--- src/rtl/ow_byte_assembler.sv ---
// 1-Wire receive byte assembler: shifts slot bits LSB-first into words and
// queues completed words in a first-word-fall-through FIFO for the command decoder.
module ow_byte_assembler #(
  parameter int DATA_W     = 8,
  parameter int FIFO_DEPTH = 4,
  parameter int CNT_W      = 4
) (
  input  logic              clk,
  input  logic              reset,
  input  logic              i_reset_det,
  input  logic              i_bit_val,
  input  logic              i_bit_ready,
  output logic [DATA_W-1:0] o_byte,
  output logic              o_byte_valid,
  input  logic              i_byte_ready,
  output logic              o_frame_start,
  output logic [CNT_W-1:0]  o_byte_cnt,
  output logic              o_overrun,
  output logic              o_frame_err
);

  localparam int AW  = $clog2(FIFO_DEPTH);
  localparam int BCW = (DATA_W > 1) ? $clog2(DATA_W) : 1;

  typedef enum logic {S_IDLE, S_ACTIVE} state_t;

  function automatic logic [CNT_W-1:0] sat_inc(input logic [CNT_W-1:0] v);
    return (v == {CNT_W{1'b1}}) ? v : v + CNT_W'(1);
  endfunction

  state_t            r_state;
  logic [DATA_W-1:0] r_shreg;
  logic [BCW-1:0]    r_bitcnt;
  logic [DATA_W-1:0] r_mem [FIFO_DEPTH];
  logic [AW:0]       r_wptr;
  logic [AW:0]       r_rptr;
  logic              r_frame_start;
  logic              r_frame_err;
  logic [CNT_W-1:0]  r_byte_cnt;
  logic              r_overrun;

  logic              w_empty;
  logic              w_full;
  logic              w_pop;
  logic              w_bit_acc;
  logic              w_byte_done;
  logic              w_push;
  logic              w_drop;
  logic [DATA_W-1:0] w_next_shreg;

  assign w_empty      = (r_wptr == r_rptr);
  assign w_full       = (r_wptr[AW] != r_rptr[AW]) && (r_wptr[AW-1:0] == r_rptr[AW-1:0]);
  assign w_pop        = !w_empty && i_byte_ready;
  // A coincident bus reset always beats the slot bit.
  assign w_bit_acc    = (r_state == S_ACTIVE) && i_bit_ready && !i_reset_det;
  assign w_byte_done  = w_bit_acc && (r_bitcnt == BCW'(DATA_W - 1));
  assign w_push       = w_byte_done && (!w_full || w_pop);
  assign w_drop       = w_byte_done && w_full && !w_pop;
  assign w_next_shreg = {i_bit_val, r_shreg[DATA_W-1:1]};

  assign o_byte        = w_empty ? '0 : r_mem[r_rptr[AW-1:0]];
  assign o_byte_valid  = !w_empty;
  assign o_frame_start = r_frame_start;
  assign o_frame_err   = r_frame_err;
  assign o_byte_cnt    = r_byte_cnt;
  assign o_overrun     = r_overrun;

  // Storage carries data only; emptiness is tracked by the pointers.
  always_ff @(posedge clk) begin
    if (w_push) r_mem[r_wptr[AW-1:0]] <= w_next_shreg;
  end

  always_ff @(posedge clk or negedge reset) begin
    if (!reset) begin
      r_state       <= S_IDLE;
      r_shreg       <= '0;
      r_bitcnt      <= '0;
      r_wptr        <= '0;
      r_rptr        <= '0;
      r_frame_start <= 1'b0;
      r_frame_err   <= 1'b0;
      r_byte_cnt    <= '0;
      r_overrun     <= 1'b0;
    end else begin
      r_frame_start <= 1'b0;
      r_frame_err   <= 1'b0;
      if (w_pop) r_rptr <= r_rptr + (AW+1)'(1);
      if (i_reset_det) begin
        // Re-arm for a new frame; queued bytes keep draining.
        r_state       <= S_ACTIVE;
        r_frame_start <= 1'b1;
        r_frame_err   <= (r_state == S_ACTIVE) && (r_bitcnt != '0);
        r_bitcnt      <= '0;
        r_shreg       <= '0;
        r_byte_cnt    <= '0;
        r_overrun     <= 1'b0;
      end else if (w_bit_acc) begin
        r_shreg  <= w_next_shreg;
        r_bitcnt <= w_byte_done ? '0 : r_bitcnt + BCW'(1);
        if (w_push) begin
          r_wptr     <= r_wptr + (AW+1)'(1);
          r_byte_cnt <= sat_inc(r_byte_cnt);
        end
        if (w_drop) r_overrun <= 1'b1;
      end
    end
  end

endmodule

--- config.mk ---
export PLATFORM = asap7
export DESIGN_NAME = ow_byte_assembler
export DESIGN_NICKNAME = d
export VERILOG_FILES = /design/src/rtl/ow_byte_assembler.sv
export SDC_FILE = /design/constraint.sdc
export NUM_CORES = 1
export LEC_CHECK = 0
export BUFFER_PORTS_ARGS = -buffer_cell BUFx2_ASAP7_75t_R
export CORE_MARGIN = 1
export CORE_UTILIZATION = 30
export CORNER = TC
export DETAILED_ROUTE_END_ITERATION = 10
export PLACE_DENSITY = 0.52
export SYNTH_ARGS = -nofsm -noshare
export SYNTH_HDL_FRONTEND = slang
export SYNTH_SLANG_ARGS = --single-unit
--- constraint.sdc ---
# times in ps, capacitances in fF
create_clock -name clk -period 380 [get_ports clk]
set_input_delay 57 -clock clk [delete_from_list [all_inputs] [get_ports clk]]
set_output_delay 57 -clock clk [all_outputs]
set_load 3 [all_outputs]
# Yosys cells after proc, flatten, opt, wreduce, memory -nomap -nowiden
# Memories as Yosys holds them, arrays and structs flattened.
# Cells that the tools add are included.
# classes
add_sub_neg	4
eq_ne	6
mux	17
bitwise	1
n_reduce_logical	21
# ops
op	n
2-to-1 mux 8 bit	3
2-to-1 mux 4 bit	4
adder 3 x 1 -> 3 bit, second input constant	3
logical AND 1 bit	9
2-to-1 mux 3 bit	3
2-to-1 mux 1 bit	7
AND reduction 3 bit	2
nonzero test 2 bit	3
adder 4 x 1 -> 4 bit, second input constant	1
== test 4 bit, second input constant	1
logical NOT 1 bit	4
== test 3 bit	1
== test 3 bit, second input constant	1
nonzero test 3 bit	1
== test 2 bit	1
!= test 2 bit, second input constant	1
AND reduction 2 bit	1
logical OR 1 bit	1
!= test 1 bit	1
NOT 1 bit	1
# totals
reg_bits	25
ram_bits	32
in_bits	6
output_inout_bits	16
elab_cells	59
memories	1
# mem_list
memory	words	width	rd	rd_clocked_by_memory_dff	write_ports	line	source
r_mem	4	8	1	0	1	34	logic [DATA_W-1:0] r_mem [FIFO_DEPTH];

# Longest topological paths before layout
# Gate-level depths: netlist (run 1).
# logic_depth
ltp_word	8
depth_mapped	6
mapped_depth_nobuf	4

# Worst setup path before layout (run 1)
# Ideal clock, no wire load.
# synth_path
path_type	register to output
startpoint	register r_wptr[0]
endpoint	output port o_byte[0]
t_arrival_ps	205.8
t_required_ps	323.0
slack_ps	117.2
path_stages_with_launch	6
path_cell_list	DFFASRHQNx1 BUFx6f XOR2x1 OR3x1 BUFx2 OA21x2
# synth_between
elab_chain_cells	2
# synth_rtl
element	line	source
start, declared	35	logic [AW:0] r_wptr;
start signal, assigned	101	r_wptr <= r_wptr + (AW+1)'(1);
== test 3 bit	51	assign w_empty = (r_wptr == r_rptr);
2-to-1 mux 8 bit	61	assign o_byte = w_empty ? '0 : r_mem[r_rptr[AW-1:0]];
end, declared	13	output logic [DATA_W-1:0] o_byte,
# Every way passes these cells.

# Worst setup path in the final report (run 1)
# layout_path
startpoint	register r_rptr[1]
endpoint	output port o_byte[4]
# layout_between
elab_chain_cells	2
# layout_rtl
element	line	source
start, declared	36	logic [AW:0] r_rptr;
start signal, assigned	87	if (w_pop) r_rptr <= r_rptr + (AW+1)'(1);
memory (4 x 8 bit) or == test 3 bit (tied branches)	--	
2-to-1 mux 8 bit (*)	61	
# Every way passes the cells marked *; elsewhere a longest branch is shown, timed or not.

==> summary.txt, run 1 <==
PLACED DESIGN
--------------------------------------------------------------------------------------
Weighted congestion reported at the end of routability-driven placement .        0.511
Number of buffers added on ports ........................................           21
Placement-stage worst setup slack .......................................      56.2 ps
Post-DP HPWL ............................................................       601 um

CTS
--------------------------------------------------------------------------------------
Clock insertion delay at the later pin of the skew report ...............        61 ps
Clock-pin transition on the worst setup and hold timing paths ...........        32 ps
Clock tree from TritonCTS ...............................................         done
Root buffer cell ........................................................        BUFx4
H-tree depth ............................................................            2
Number of buffers inserted during clock tree synthesis ..................            5
Longest Clk Path Bufs ...................................................            2
Sinks on Clock Net ......................................................           56

SYNTHESIS
--------------------------------------------------------------------------------------
Post-synth top flop .....................................................     DFFHQNx1
Post-synthesis async set-or-reset flop share ............................        42.9%
Area share of fa/ha/maj cells after synthesis ...........................           0%
Sequential-to-total area share from yosys stat ..........................        43.8%
Synthesized flop and latch total ........................................           56
Fraction of synthesized cell area in xor and xnor cells .................        4.75%
Unique masters post-synth ...............................................           34
Main combinational cell family by area after synthesis .................. compound AO/OA/AOI/OAI gates
Area fraction in compound gates after synthesis .........................        22.7%
Cell count after synthesis ..............................................          301
Post-synthesis average cell area ........................................  0.140 sq um
Yosys warnings ..........................................................            1
Post-synthesis share of cell area spent on and, or, nand and nor gates ..        20.3%
Area of the mapped netlist ..............................................   42.1 sq um

ROUTE
--------------------------------------------------------------------------------------
Number of routed nets with antenna violations ...........................            0
Vias per Instance .......................................................         6.44
Number of iterations in the first detailed-routing pass .................            3
Post-detailed-route wirelength per cell .................................      1.91 um
Number of design rule violations left after detail routing ..............            0
Initial DRC Count .......................................................           71
Total via count after detailed routing ..................................         2752
Routed WL ...............................................................       817 um

TIMING
--------------------------------------------------------------------------------------
Final-layout worst hold slack ...........................................      3.58 ps
Setup_tns ...............................................................         0 ps
Worst-case headroom to the max-slew limit ...............................        64.4%
Number of max-slew violations in the final report .......................            0
Peak clock frequency supported by timing ................................     2770 MHz
Final number of hold-violating endpoints ................................            0
Min Tclk post-route .....................................................       362 ps
Worst Max-Slew Pin Slew .................................................       114 ps
Setup Skew ..............................................................      4.81 ps
Setup repair after global routing missed its margin .....................           no
Crit path setup slack, layout ...........................................      18.5 ps
Final setup violation count .............................................            0
Post-route clock period utilization .....................................        95.1%

FINAL LAYOUT
--------------------------------------------------------------------------------------
Share of final-layout standard cells stronger than drive strength 1 .....        30.8%
Diode insertion count for antenna repair ................................            0
Final core occ ..........................................................        34.3%
Area added between synthesis and finish .................................        11.4%
Fill cell total of the finished layout ..................................          667
Net count, final ........................................................          346

PWR
--------------------------------------------------------------------------------------
Internal power consumption ..............................................       291 uW
Share of total power in the clock network ...............................        19.0%
Power density of the placed cells ....................................... 9850 nW/um^2
Reported net switching power ............................................       171 uW
Register share of total power ...........................................        37.8%
Fraction of power consumed by combinational cells .......................        43.2%
Leakage dissipation .....................................................    0.0379 uW
Maximum VDD drop ........................................................      2.30 mV
Fraction of power spent switching nets ..................................        37.0%
Sum of internal, switching and leakage power ............................       462 uW

GRT
--------------------------------------------------------------------------------------
Largest net degree at the start of global routing .......................           31
Vias in the first global route ..........................................         2517
First-pass GRT wire length ..............................................      1320 um
Congestion Overflow GR ..................................................            0
GR Util All Layers ......................................................        5.40%

CRITICAL PATH
--------------------------------------------------------------------------------------
Startpoint-to-endpoint class of the critical path ....................... register to output port
Largest fanout on the critical path .....................................           12
Critical Path Source Type ...............................................     register
Kind of end point of the critical path ..................................  output port
Required arrival time at the worst endpoint .............................       323 ps
Worst EP arrival ........................................................       305 ps

JOB
--------------------------------------------------------------------------------------
Maxcap violations .......................................................            0

FLOORPLANNING
--------------------------------------------------------------------------------------
Die boundary width ......................................................      13.8 um
Die height ..............................................................      13.8 um
Number of top-level pins ................................................           22
Starting Density ........................................................        30.8%
Core Area ...............................................................    137 sq um
Std-Cell Rows ...........................................................           43
Die footprint ...........................................................    192 sq um

HOLD PATH
--------------------------------------------------------------------------------------
Class of the most critical hold timing path ............................. primary input to register

STATUS
--------------------------------------------------------------------------------------
Result of the run ....................................................... finished clean

[cell usage in the layout, fill, tap and decap left out, types with 5 or more instances in the layout]
cell and instances:
AND3x1 22, INVx1 38, NOR2x1 5, BUFx4 5, BUFx2 22, AO21x1 8
AOI21x1 24, NAND2x1 21, XNOR2x2 5, DFFASRHQNx1 24, TIEHIx1 24, OA211x2 24
OA21x2 24, OR4x1 5, AND4x1 7, DFFHQNx1 32, BUFx3 6, OR3x1 11
[power by group through the flow]
stage | Combinational, uW | Sequential (uW) | Clock, uW
after floorplan | 169 | 177 | 0
after global placement | 191 | 184 | 0
after detailed placement | 191 | 185 | 0
after CTS | 203 | 175 | 90.0
after global routing | 210 | 176 | 95.4
final | 200 | 175 | 87.7
[final timing paths]
path                            endpoint  slack, ps         from  depth (start not counted)
max                            o_byte[4]         18    r_rptr[1]                          4
max reg2reg                o_byte_cnt[2]         59    r_rptr[0]                          6
min                        o_frame_start          4  i_reset_det                          1
min reg2reg                  r_mem[3][5]         52  r_mem[3][5]                          1
max in group asynchronous      r_wptr[2]        345        reset                          1
min in group asynchronous    o_frame_err          7        reset                          1
[per-stage QoR]
step | cell area (sq um) | cells
final | 46.9 | 427
after global routing | 46.9 | 427
after CTS | 46.9 | 427
after detailed placement | 45.9 | 417
after global placement | 45.9 | 417
after floorplan | 43.1 | 324
[Yosys cell counts (all sizes together), types with 2 or more instances]
cell type / number / area share (%)
OR3: 11 / 2.3
BUF: 20 / 4.3
OR4: 6 / 1.5
DFFASRHQN: 24 / 22
AND5: 3 / 1.2
INV: 39 / 4.1
NAND2: 23 / 5.1
OA31: 2 / 1.0
AOI21: 24 / 6.7
NOR2: 5 / 1.0
AND2: 4 / 0.97
XOR2: 5 / 2.0
XNOR2: 7 / 2.7
OR5: 4 / 1.1
AND4: 8 / 2.0
OA21: 24 / 5.8
OAI21: 2 / 0.55
DFFHQN: 32 / 22
AND3: 22 / 4.6
AO21: 8 / 1.7
OA211: 24 / 6.7
[worst max-delay path, stage by stage, from the launching register on]
cell         delay, ps
DFFASRHQNx1         87
XOR2x1              36
OR3x1               60
OA21x2              34
BUFx2               23
[cells by family after synthesis]
| logic type | after synthesis |
|---|---|
| AO/OA/AOI/OAI | 85 |
| XOR/XNOR | 12 |
| buffers and inverters | 59 |
| flip-flops | 56 |
| other | 1 |
| AND/OR/NAND/NOR | 88 |
[layer usage]
metal / global-route usage, % / vias to the layer above / wire length, um
M4: 1.44 / 15 / 39
M7: 0 / - / 0
M6: 0 / 0 / 0
M5: 1.14 / 0 / 10
M2: 13.9 / 1561 / 385
M1: - / 1085 / -
M3: 9.96 / 91 / 381
[cell type report]
cell class / instances / area [sq um] / share of cell area, %
tie: 24 / 1.05 / 2.24
inverter: 39 / 1.72 / 3.67
clock buffer: 6 / 0.583 / 1.24
tap: 86 / 2.51 / 5.35
clock inverter: 2 / 0.190 / 0.404
timing repair buffer: 29 / 2.32 / 4.94
multi-input combinational: 185 / 20.1 / 42.9
sequential: 56 / 18.4 / 39.3
[state kept, by name, summed over array words and instances, names as in the netlist]
name / cells
o_byte_cnt: 4
o_frame_err: 1
o_frame_start: 1
o_overrun: 1
r_bitcnt: 3
r_mem: 32
r_rptr: 3
r_shreg: 7
r_state: 1
r_wptr: 3
[what timing repair did]
action | 4_1_cts | 5_1_grt
gates resized for setup | 1 | 2
gates cloned | 0 | 0
setup endpoints to repair | 8 | 3
setup buffers | 2 | 0
hold buffers | 0 | 0
Power figures use the tool's default switching activity.
==> run 2: changes to the inputs <==
CORE_UTILIZATION = 45   (was 30)
PLACE_DENSITY = 0.76   (was 0.52)
==> run 2 against run 1 <==
Register-to-register slack improved by 11 ps. First-iteration DRC count grew 34%. Worst setup slack lost 7.1 ps. Critical path type unchanged. Largest cell class unchanged. Largest power group unchanged.
==> summary.txt, run 2 (synthesized netlist as in run 1, its figures left out) <==
ROUTE
--------------------------------------------------------------------------------------
Post-detailed-route wirelength per cell .................................      1.83 um   was 1.91 um
Routed WL ...............................................................       763 um   was 817 um
Number of routed nets with antenna violations ...........................            0   unchanged
Vias per Instance .......................................................         6.75   was 6.44
Total via count after detailed routing ..................................         2810   was 2752
Number of iterations in the first detailed-routing pass .................            4   was 3
Number of design rule violations left after detail routing ..............            0   unchanged
Initial DRC Count .......................................................           95   was 71

CRITICAL PATH
--------------------------------------------------------------------------------------
Max stage delay on crit path ............................................        94 ps   was 87 ps
Cell type of the slowest stage on the worst timing path .................  DFFASRHQNx1   unchanged
Crit path cell chain .................................................... BUFx10 > INVx1 > NAND2x1 > OA211x2 > OA21x2 > BUFx2   was XOR2x1 > OR3x1 > OA21x2 > BUFx2
Required arrival time at the worst endpoint .............................       323 ps   about the same
Largest fanout on the critical path .....................................           16   was 12
Critical Path Source Type ...............................................     register   unchanged
Kind of end point of the critical path ..................................  output port   unchanged
Startpoint-to-endpoint class of the critical path ....................... register to output port   unchanged
Worst EP arrival ........................................................       312 ps   was 305 ps

TIMING
--------------------------------------------------------------------------------------
Final setup violation count .............................................            0   unchanged
Post-route clock period utilization .....................................        97.0%   was 95.1%
Setup Skew ..............................................................      8.48 ps   was 4.81 ps
Final-layout worst hold slack ...........................................      10.8 ps   was 3.58 ps
Final number of hold-violating endpoints ................................            0   unchanged
Min Tclk post-route .....................................................       369 ps   was 362 ps
Setup_tns ...............................................................         0 ps   unchanged
Crit path setup slack, layout ...........................................      11.4 ps   was 18.5 ps
Setup repair after global routing missed its margin .....................           no   unchanged
Peak clock frequency supported by timing ................................     2710 MHz   was 2770 MHz
Worst Max-Slew Pin Slew .................................................       108 ps   was 114 ps
Worst-case headroom to the max-slew limit ...............................        66.1%   was 64.4%
Number of max-slew violations in the final report .......................            0   unchanged

CTS
--------------------------------------------------------------------------------------
Clock insertion delay at the later pin of the skew report ...............        63 ps   was 61 ps
H-tree depth ............................................................            2   unchanged
Longest Clk Path Bufs ...................................................            2   unchanged
Clock tree from TritonCTS ...............................................         done   unchanged
Number of buffers inserted during clock tree synthesis ..................            5   unchanged
Clock-pin transition on the worst setup and hold timing paths ...........        56 ps   was 32 ps
Root buffer cell ........................................................        BUFx2   was BUFx4
Sinks on Clock Net ......................................................           56   unchanged

FLOORPLANNING
--------------------------------------------------------------------------------------
Number of top-level pins ................................................           22   unchanged
Die footprint ...........................................................    136 sq um   was 192 sq um
Core Area ...............................................................   90.8 sq um   was 137 sq um
Starting Density ........................................................        46.3%   was 30.8%
Std-Cell Rows ...........................................................           35   was 43
Die height ..............................................................      11.7 um   was 13.8 um
Die boundary width ......................................................      11.7 um   was 13.8 um

FINAL LAYOUT
--------------------------------------------------------------------------------------
Net count, final ........................................................          351   was 346
Area added between synthesis and finish .................................        11.1%   was 11.4%
Commonest non-fill, non-tap cell in the layout ..........................        INVx1   unchanged
Diode insertion count for antenna repair ................................            0   unchanged
Max FFs per register ....................................................           32   unchanged
Share of final-layout standard cells stronger than drive strength 1 .....        31.5%   was 30.8%
Commonest cells after routing, fill and taps aside ...................... 39 x INVx1, 32 x DFFHQNx1, 28 x BUFx2   was 38 x INVx1, 32 x DFFHQNx1
Area of all placed cells without fillers ................................   46.8 sq um   was 46.9 sq um

GRT
--------------------------------------------------------------------------------------
Congestion Overflow GR ..................................................            0   unchanged
Vias in the first global route ..........................................         2532   was 2517
Largest net degree at the start of global routing .......................           32   was 31
GR Util All Layers ......................................................        6.79%   was 5.40%
First-pass GRT wire length ..............................................      1200 um   was 1320 um

PLACED DESIGN
--------------------------------------------------------------------------------------
Placed instance area ....................................................   45.4 sq um   was 45.9 sq um
Number of buffers added on ports ........................................           21   unchanged
Placement-stage worst setup slack .......................................      60.1 ps   was 56.2 ps
Weighted congestion reported at the end of routability-driven placement .        0.556   was 0.511
Post-DP HPWL ............................................................       559 um   was 601 um

PWR
--------------------------------------------------------------------------------------
Leakage dissipation .....................................................    0.0383 uW   was 0.0379 uW
Sum of internal, switching and leakage power ............................       459 uW   was 462 uW
Maximum VDD drop ........................................................      3.97 mV   was 2.30 mV
Power density of the placed cells ....................................... 9810 nW/um^2   was 9850 nW/um^2

JOB
--------------------------------------------------------------------------------------
Maxcap violations .......................................................            0   unchanged

STATUS
--------------------------------------------------------------------------------------
Result of the run ....................................................... finished clean   unchanged

HOLD PATH
--------------------------------------------------------------------------------------
Class of the most critical hold timing path ............................. primary input to register   unchanged

run 2: cell types whose count changed in the layout (fill, tap and decap cells not counted), sizes merged:
cell	delta
BUF	+4
INV	+1
run 2: path summary, 6_finish.rpt:
path | to | slack (ps) | depth (start not counted) | startpoint
min in group asynchronous | o_frame_start | 13 | 2 | reset
max in group asynchronous | r_wptr[0] | 333 | 2 | reset
min | o_frame_start | 11 | 2 | i_reset_det
max | o_byte[7] | 11 | 6 | r_rptr[1]
max reg2reg | r_mem[2][5] | 70 | 6 | r_rptr[1]
min reg2reg | r_mem[3][0] | 52 | 1 | r_mem[3][0]
run 2: final cells by class:
class | instances | area [sq um]
Inverter | 39 | 1.71
Fill cell | 481 | 44.1
Sequential cell | 56 | 18.4
Multi-Input combinational cell | 185 | 20.1
Tap cell | 70 | 2.04
Tie cell | 24 | 1.05
Clock buffer | 5 | 0.365
Clock inverter | 3 | 0.292
Timing Repair Buffer | 34 | 2.77
run 2: repair_timing:
item                                    4_1_cts  5_1_grt
gates cloned                                  0        1
endpoints found under the setup margin        8        1
endpoints found under the hold margin         1        7
pin swaps                                     0        0
resized for setup                             0        1
setup buffers                                 3        2
hold buffers                                  1        1
run 2: metrics by stage:
step	instances	util, %
3_3_place_gp	400	49.9
4_1_cts	412	51.0
3_5_place_dp	400	49.9
2_1_floorplan	324	-
5_1_grt	416	51.5
6_report	416	51.5
run 2: critical path, delay by kind of cell, from the launching register on:
family | cells | cell delay [ps]
flops | 1 | 94
buf+inv | 3 | 84
compound gates | 2 | 60
simple gates | 1 | 10
run 2: power by group:
part | leakage, uW | internal, uW | switching, uW | total, uW
registers | 0.0108 | 163 | 12.0 | 175
clock network | 0.000699 | 18.7 | 60.4 | 79.1
logic | 0.0268 | 104 | 101 | 205
run 2: metal layers:
metal | track usage [%] | routed length, um | vias to the layer above
M2 | 16.3 | 307 | 1566
M7 | 0 | 0 | -
M6 | 0 | 0 | 0
M3 | 13.5 | 381 | 135
M5 | 1.47 | 11 | 0
M1 | - | - | 1094
M4 | 1.83 | 62 | 15
==> run 3: changes to the inputs <==
CTS_BUF_LIST = BUFx4_ASAP7_75t_R BUFx8_ASAP7_75t_R BUFx16f_ASAP7_75t_R   (was default)
==> run 3 against run 2 <==
Hold slack got worse by 5.1 ps. Register-to-register slack gained 9 ps. Sequential cell count did not move. Critical path depth unchanged. Clock-buffer cell count unchanged. Die area did not move. Worst setup slack better by 0.083 ps. Sequential power barely moved. Via count up 0.28%. Core utilization fell by 0.29 points. Critical path type unchanged. Critical endpoint unchanged. Largest power group unchanged.
==> summary.txt, run 3 (synthesized netlist as in run 1, its figures left out) <==
STATUS
--------------------------------------------------------------------------------------
Result of the run ....................................................... finished clean   unchanged

FLOORPLANNING
--------------------------------------------------------------------------------------
Die footprint ...........................................................    136 sq um   unchanged
Std-Cell Rows ...........................................................           35   unchanged
Number of top-level pins ................................................           22   unchanged
Core Area ...............................................................   90.8 sq um   unchanged
Die boundary width ......................................................      11.7 um   unchanged
Starting Density ........................................................        46.3%   unchanged
Die height ..............................................................      11.7 um   unchanged

CTS
--------------------------------------------------------------------------------------
Number of buffers inserted during clock tree synthesis ..................            5   unchanged
Longest Clk Path Bufs ...................................................            2   unchanged
H-tree depth ............................................................            2   unchanged
Clock-pin transition on the worst setup and hold timing paths ...........        32 ps   was 56 ps
Root buffer cell ........................................................        BUFx4   was BUFx2
Sinks on Clock Net ......................................................           56   unchanged
Clock insertion delay at the later pin of the skew report ...............        60 ps   was 63 ps
Clock tree from TritonCTS ...............................................         done   unchanged

GRT
--------------------------------------------------------------------------------------
GR Util All Layers ......................................................        6.77%   was 6.79%
Congestion Overflow GR ..................................................            0   unchanged
First-pass GRT wire length ..............................................      1200 um   about the same
Largest net degree at the start of global routing .......................           32   unchanged
Vias in the first global route ..........................................         2523   was 2532

ROUTE
--------------------------------------------------------------------------------------
Routed WL ...............................................................       757 um   was 763 um
Post-detailed-route wirelength per cell .................................      1.84 um   was 1.83 um
Vias per Instance .......................................................         6.84   was 6.75
Wire length the detailed router placed on M2 ............................       306 um   was 307 um
Initial DRC Count .......................................................           89   was 95
Number of routed nets with antenna violations ...........................            0   unchanged
Number of iterations in the first detailed-routing pass .................            4   unchanged
M4 wire length ..........................................................        60 um   was 62 um
Number of design rule violations left after detail routing ..............            0   unchanged
Total via count after detailed routing ..................................         2818   was 2810
Total length of routed M3 wires .........................................       378 um   was 381 um

TIMING
--------------------------------------------------------------------------------------
Peak clock frequency supported by timing ................................     2710 MHz   about the same
Worst Max-Slew Pin Slew .................................................       107 ps   was 108 ps
Min Tclk post-route .....................................................       369 ps   about the same
Number of max-slew violations in the final report .......................            0   unchanged
Post-route clock period utilization .....................................        97.0%   about the same
Setup_tns ...............................................................         0 ps   unchanged
Final number of hold-violating endpoints ................................            0   unchanged
Setup repair after global routing missed its margin .....................           no   unchanged
Setup Skew ..............................................................      4.28 ps   was 8.48 ps
Final setup violation count .............................................            0   unchanged
Worst-case headroom to the max-slew limit ...............................        66.6%   was 66.1%

CRITICAL PATH
--------------------------------------------------------------------------------------
R2r startpoint ..........................................................    r_rptr[1]   unchanged
Family with the most delay on the worst path ............................ buffers and inverters   was flip-flops
Largest fanout on the critical path .....................................           31   was 16
Number of cells on the critical path ....................................            6   unchanged
Cell type of the slowest stage on the worst timing path .................  DFFASRHQNx1   unchanged
Required arrival time at the worst endpoint .............................       323 ps   about the same
Buffers & Inverters on Critical Path ....................................            3   unchanged
Worst r2r path cells ....................................................            5   was 6
Critical Path Source Type ...............................................     register   unchanged
Launching instance or port of the critical path .........................    r_rptr[1]   unchanged
Crit path cell chain .................................................... BUFx6f > INVx1 > NAND2x1 > OA211x2 > OA21x2 > BUFx2   was BUFx10 > INVx1 > NAND2x1 > OA211x2 > OA21x2 > BUFx2
Reg-to-Reg End ..........................................................  r_mem[0][7]   was r_mem[2][5]
Startpoint-to-endpoint class of the critical path ....................... register to output port   unchanged
Worst EP arrival ........................................................       312 ps   about the same
End point of the critical path ..........................................    o_byte[7]   unchanged
Kind of end point of the critical path ..................................  output port   unchanged
Worst reg2reg setup slack ...............................................        78 ps   was 70 ps
Max stage delay on crit path ............................................        87 ps   was 94 ps

PLACED DESIGN
--------------------------------------------------------------------------------------
Weighted congestion reported at the end of routability-driven placement .        0.556   unchanged
Post-DP HPWL ............................................................       559 um   unchanged
Number of buffers added on ports ........................................           21   unchanged

PWR
--------------------------------------------------------------------------------------
Maximum VDD drop ........................................................      4.07 mV   was 3.97 mV
Sum of internal, switching and leakage power ............................       459 uW   about the same
Leakage dissipation .....................................................    0.0381 uW   was 0.0383 uW
Power density of the placed cells ....................................... 9880 nW/um^2   was 9810 nW/um^2

FINAL LAYOUT
--------------------------------------------------------------------------------------
Fill cell total of the finished layout ..................................          474   was 481
Final core occ ..........................................................        51.2%   was 51.5%
Commonest cells after routing, fill and taps aside ...................... 39 x INVx1, 32 x DFFHQNx1   was 39 x INVx1, 32 x DFFHQNx1, 28 x BUFx2
Max FFs per register ....................................................           32   unchanged
Diode insertion count for antenna repair ................................            0   unchanged
Commonest non-fill, non-tap cell in the layout ..........................        INVx1   unchanged
Net count, final ........................................................          347   was 351
Area added between synthesis and finish .................................        10.5%   was 11.1%
Share of final-layout standard cells stronger than drive strength 1 .....        30.7%   was 31.5%

HOLD PATH
--------------------------------------------------------------------------------------
Class of the most critical hold timing path ............................. primary input to async pin   was primary input to register

JOB
--------------------------------------------------------------------------------------
Maxcap violations .......................................................            0   unchanged

run 3: final cells by class:
| class | count | area (sq um) | share of cell area [%] |
|---|---|---|---|
| Sequential cell | 56 | 18.4 | 39.6 |
| Clock inverter | 3 | 0.292 | 0.627 |
| Timing Repair Buffer | 30 | 2.36 | 5.08 |
| Multi-Input combinational cell | 185 | 20.1 | 43.2 |
| Tap cell | 70 | 2.04 | 4.39 |
| Inverter | 39 | 1.71 | 3.67 |
| Clock buffer | 5 | 0.510 | 1.10 |
| Tie cell | 24 | 1.05 | 2.26 |
run 3: stage by stage:
stage | std cells | hold WS [ps] | worst slack (ps) | area, sq um
after floorplan | 324 | 35.8 | 117 | 43.1
after global placement | 400 | 52.9 | 67.2 | 45.4
after detailed placement | 400 | 53.5 | 60.1 | 45.4
after CTS | 410 | 1.43 | 1.64 | 46.3
after global routing | 412 | 6.39 | 3.00 | 46.5
final | 412 | 5.63 | 11.5 | 46.5
run 3: worst min-delay path by stage:
stage	endpoint	slack, ps	depth (start not counted)
5_1_grt	r_shreg[7]	6	1
4_1_cts	o_frame_start	1	1
6_report	o_frame_start	6	1
3_3_place_gp	r_mem[3][3]	53	1
2_1_floorplan	o_byte_cnt[0]	36	0
3_5_place_dp	r_mem[3][2]	54	1
run 3: where the power goes:
part           internal [uW]  switching, uW  total, uW
Clock                   28.9           60.3       89.2
Sequential               163           11.9        175
Combinational           95.6           99.1        195
Total                    288            171        459
run 3: repair_timing:
item                                   CTS  global route
hold buffers                             0             1
setup endpoints to repair                8             8
resized for setup                        0             0
endpoints found under the hold margin    0             1
pin swaps                                0             0
setup buffers                            2             1
run 3: layer usage:
layer / track usage, % / part of all wire [%] / vias to the layer above
M5: 1.38 / 1.6 / 0
M7: 0 / 0 / -
M1: - / - / 1085
M4: 1.83 / 7.9 / 14
M2: 16.2 / 40 / 1577
M3: 13.5 / 50 / 142
M6: 0 / 0 / 0
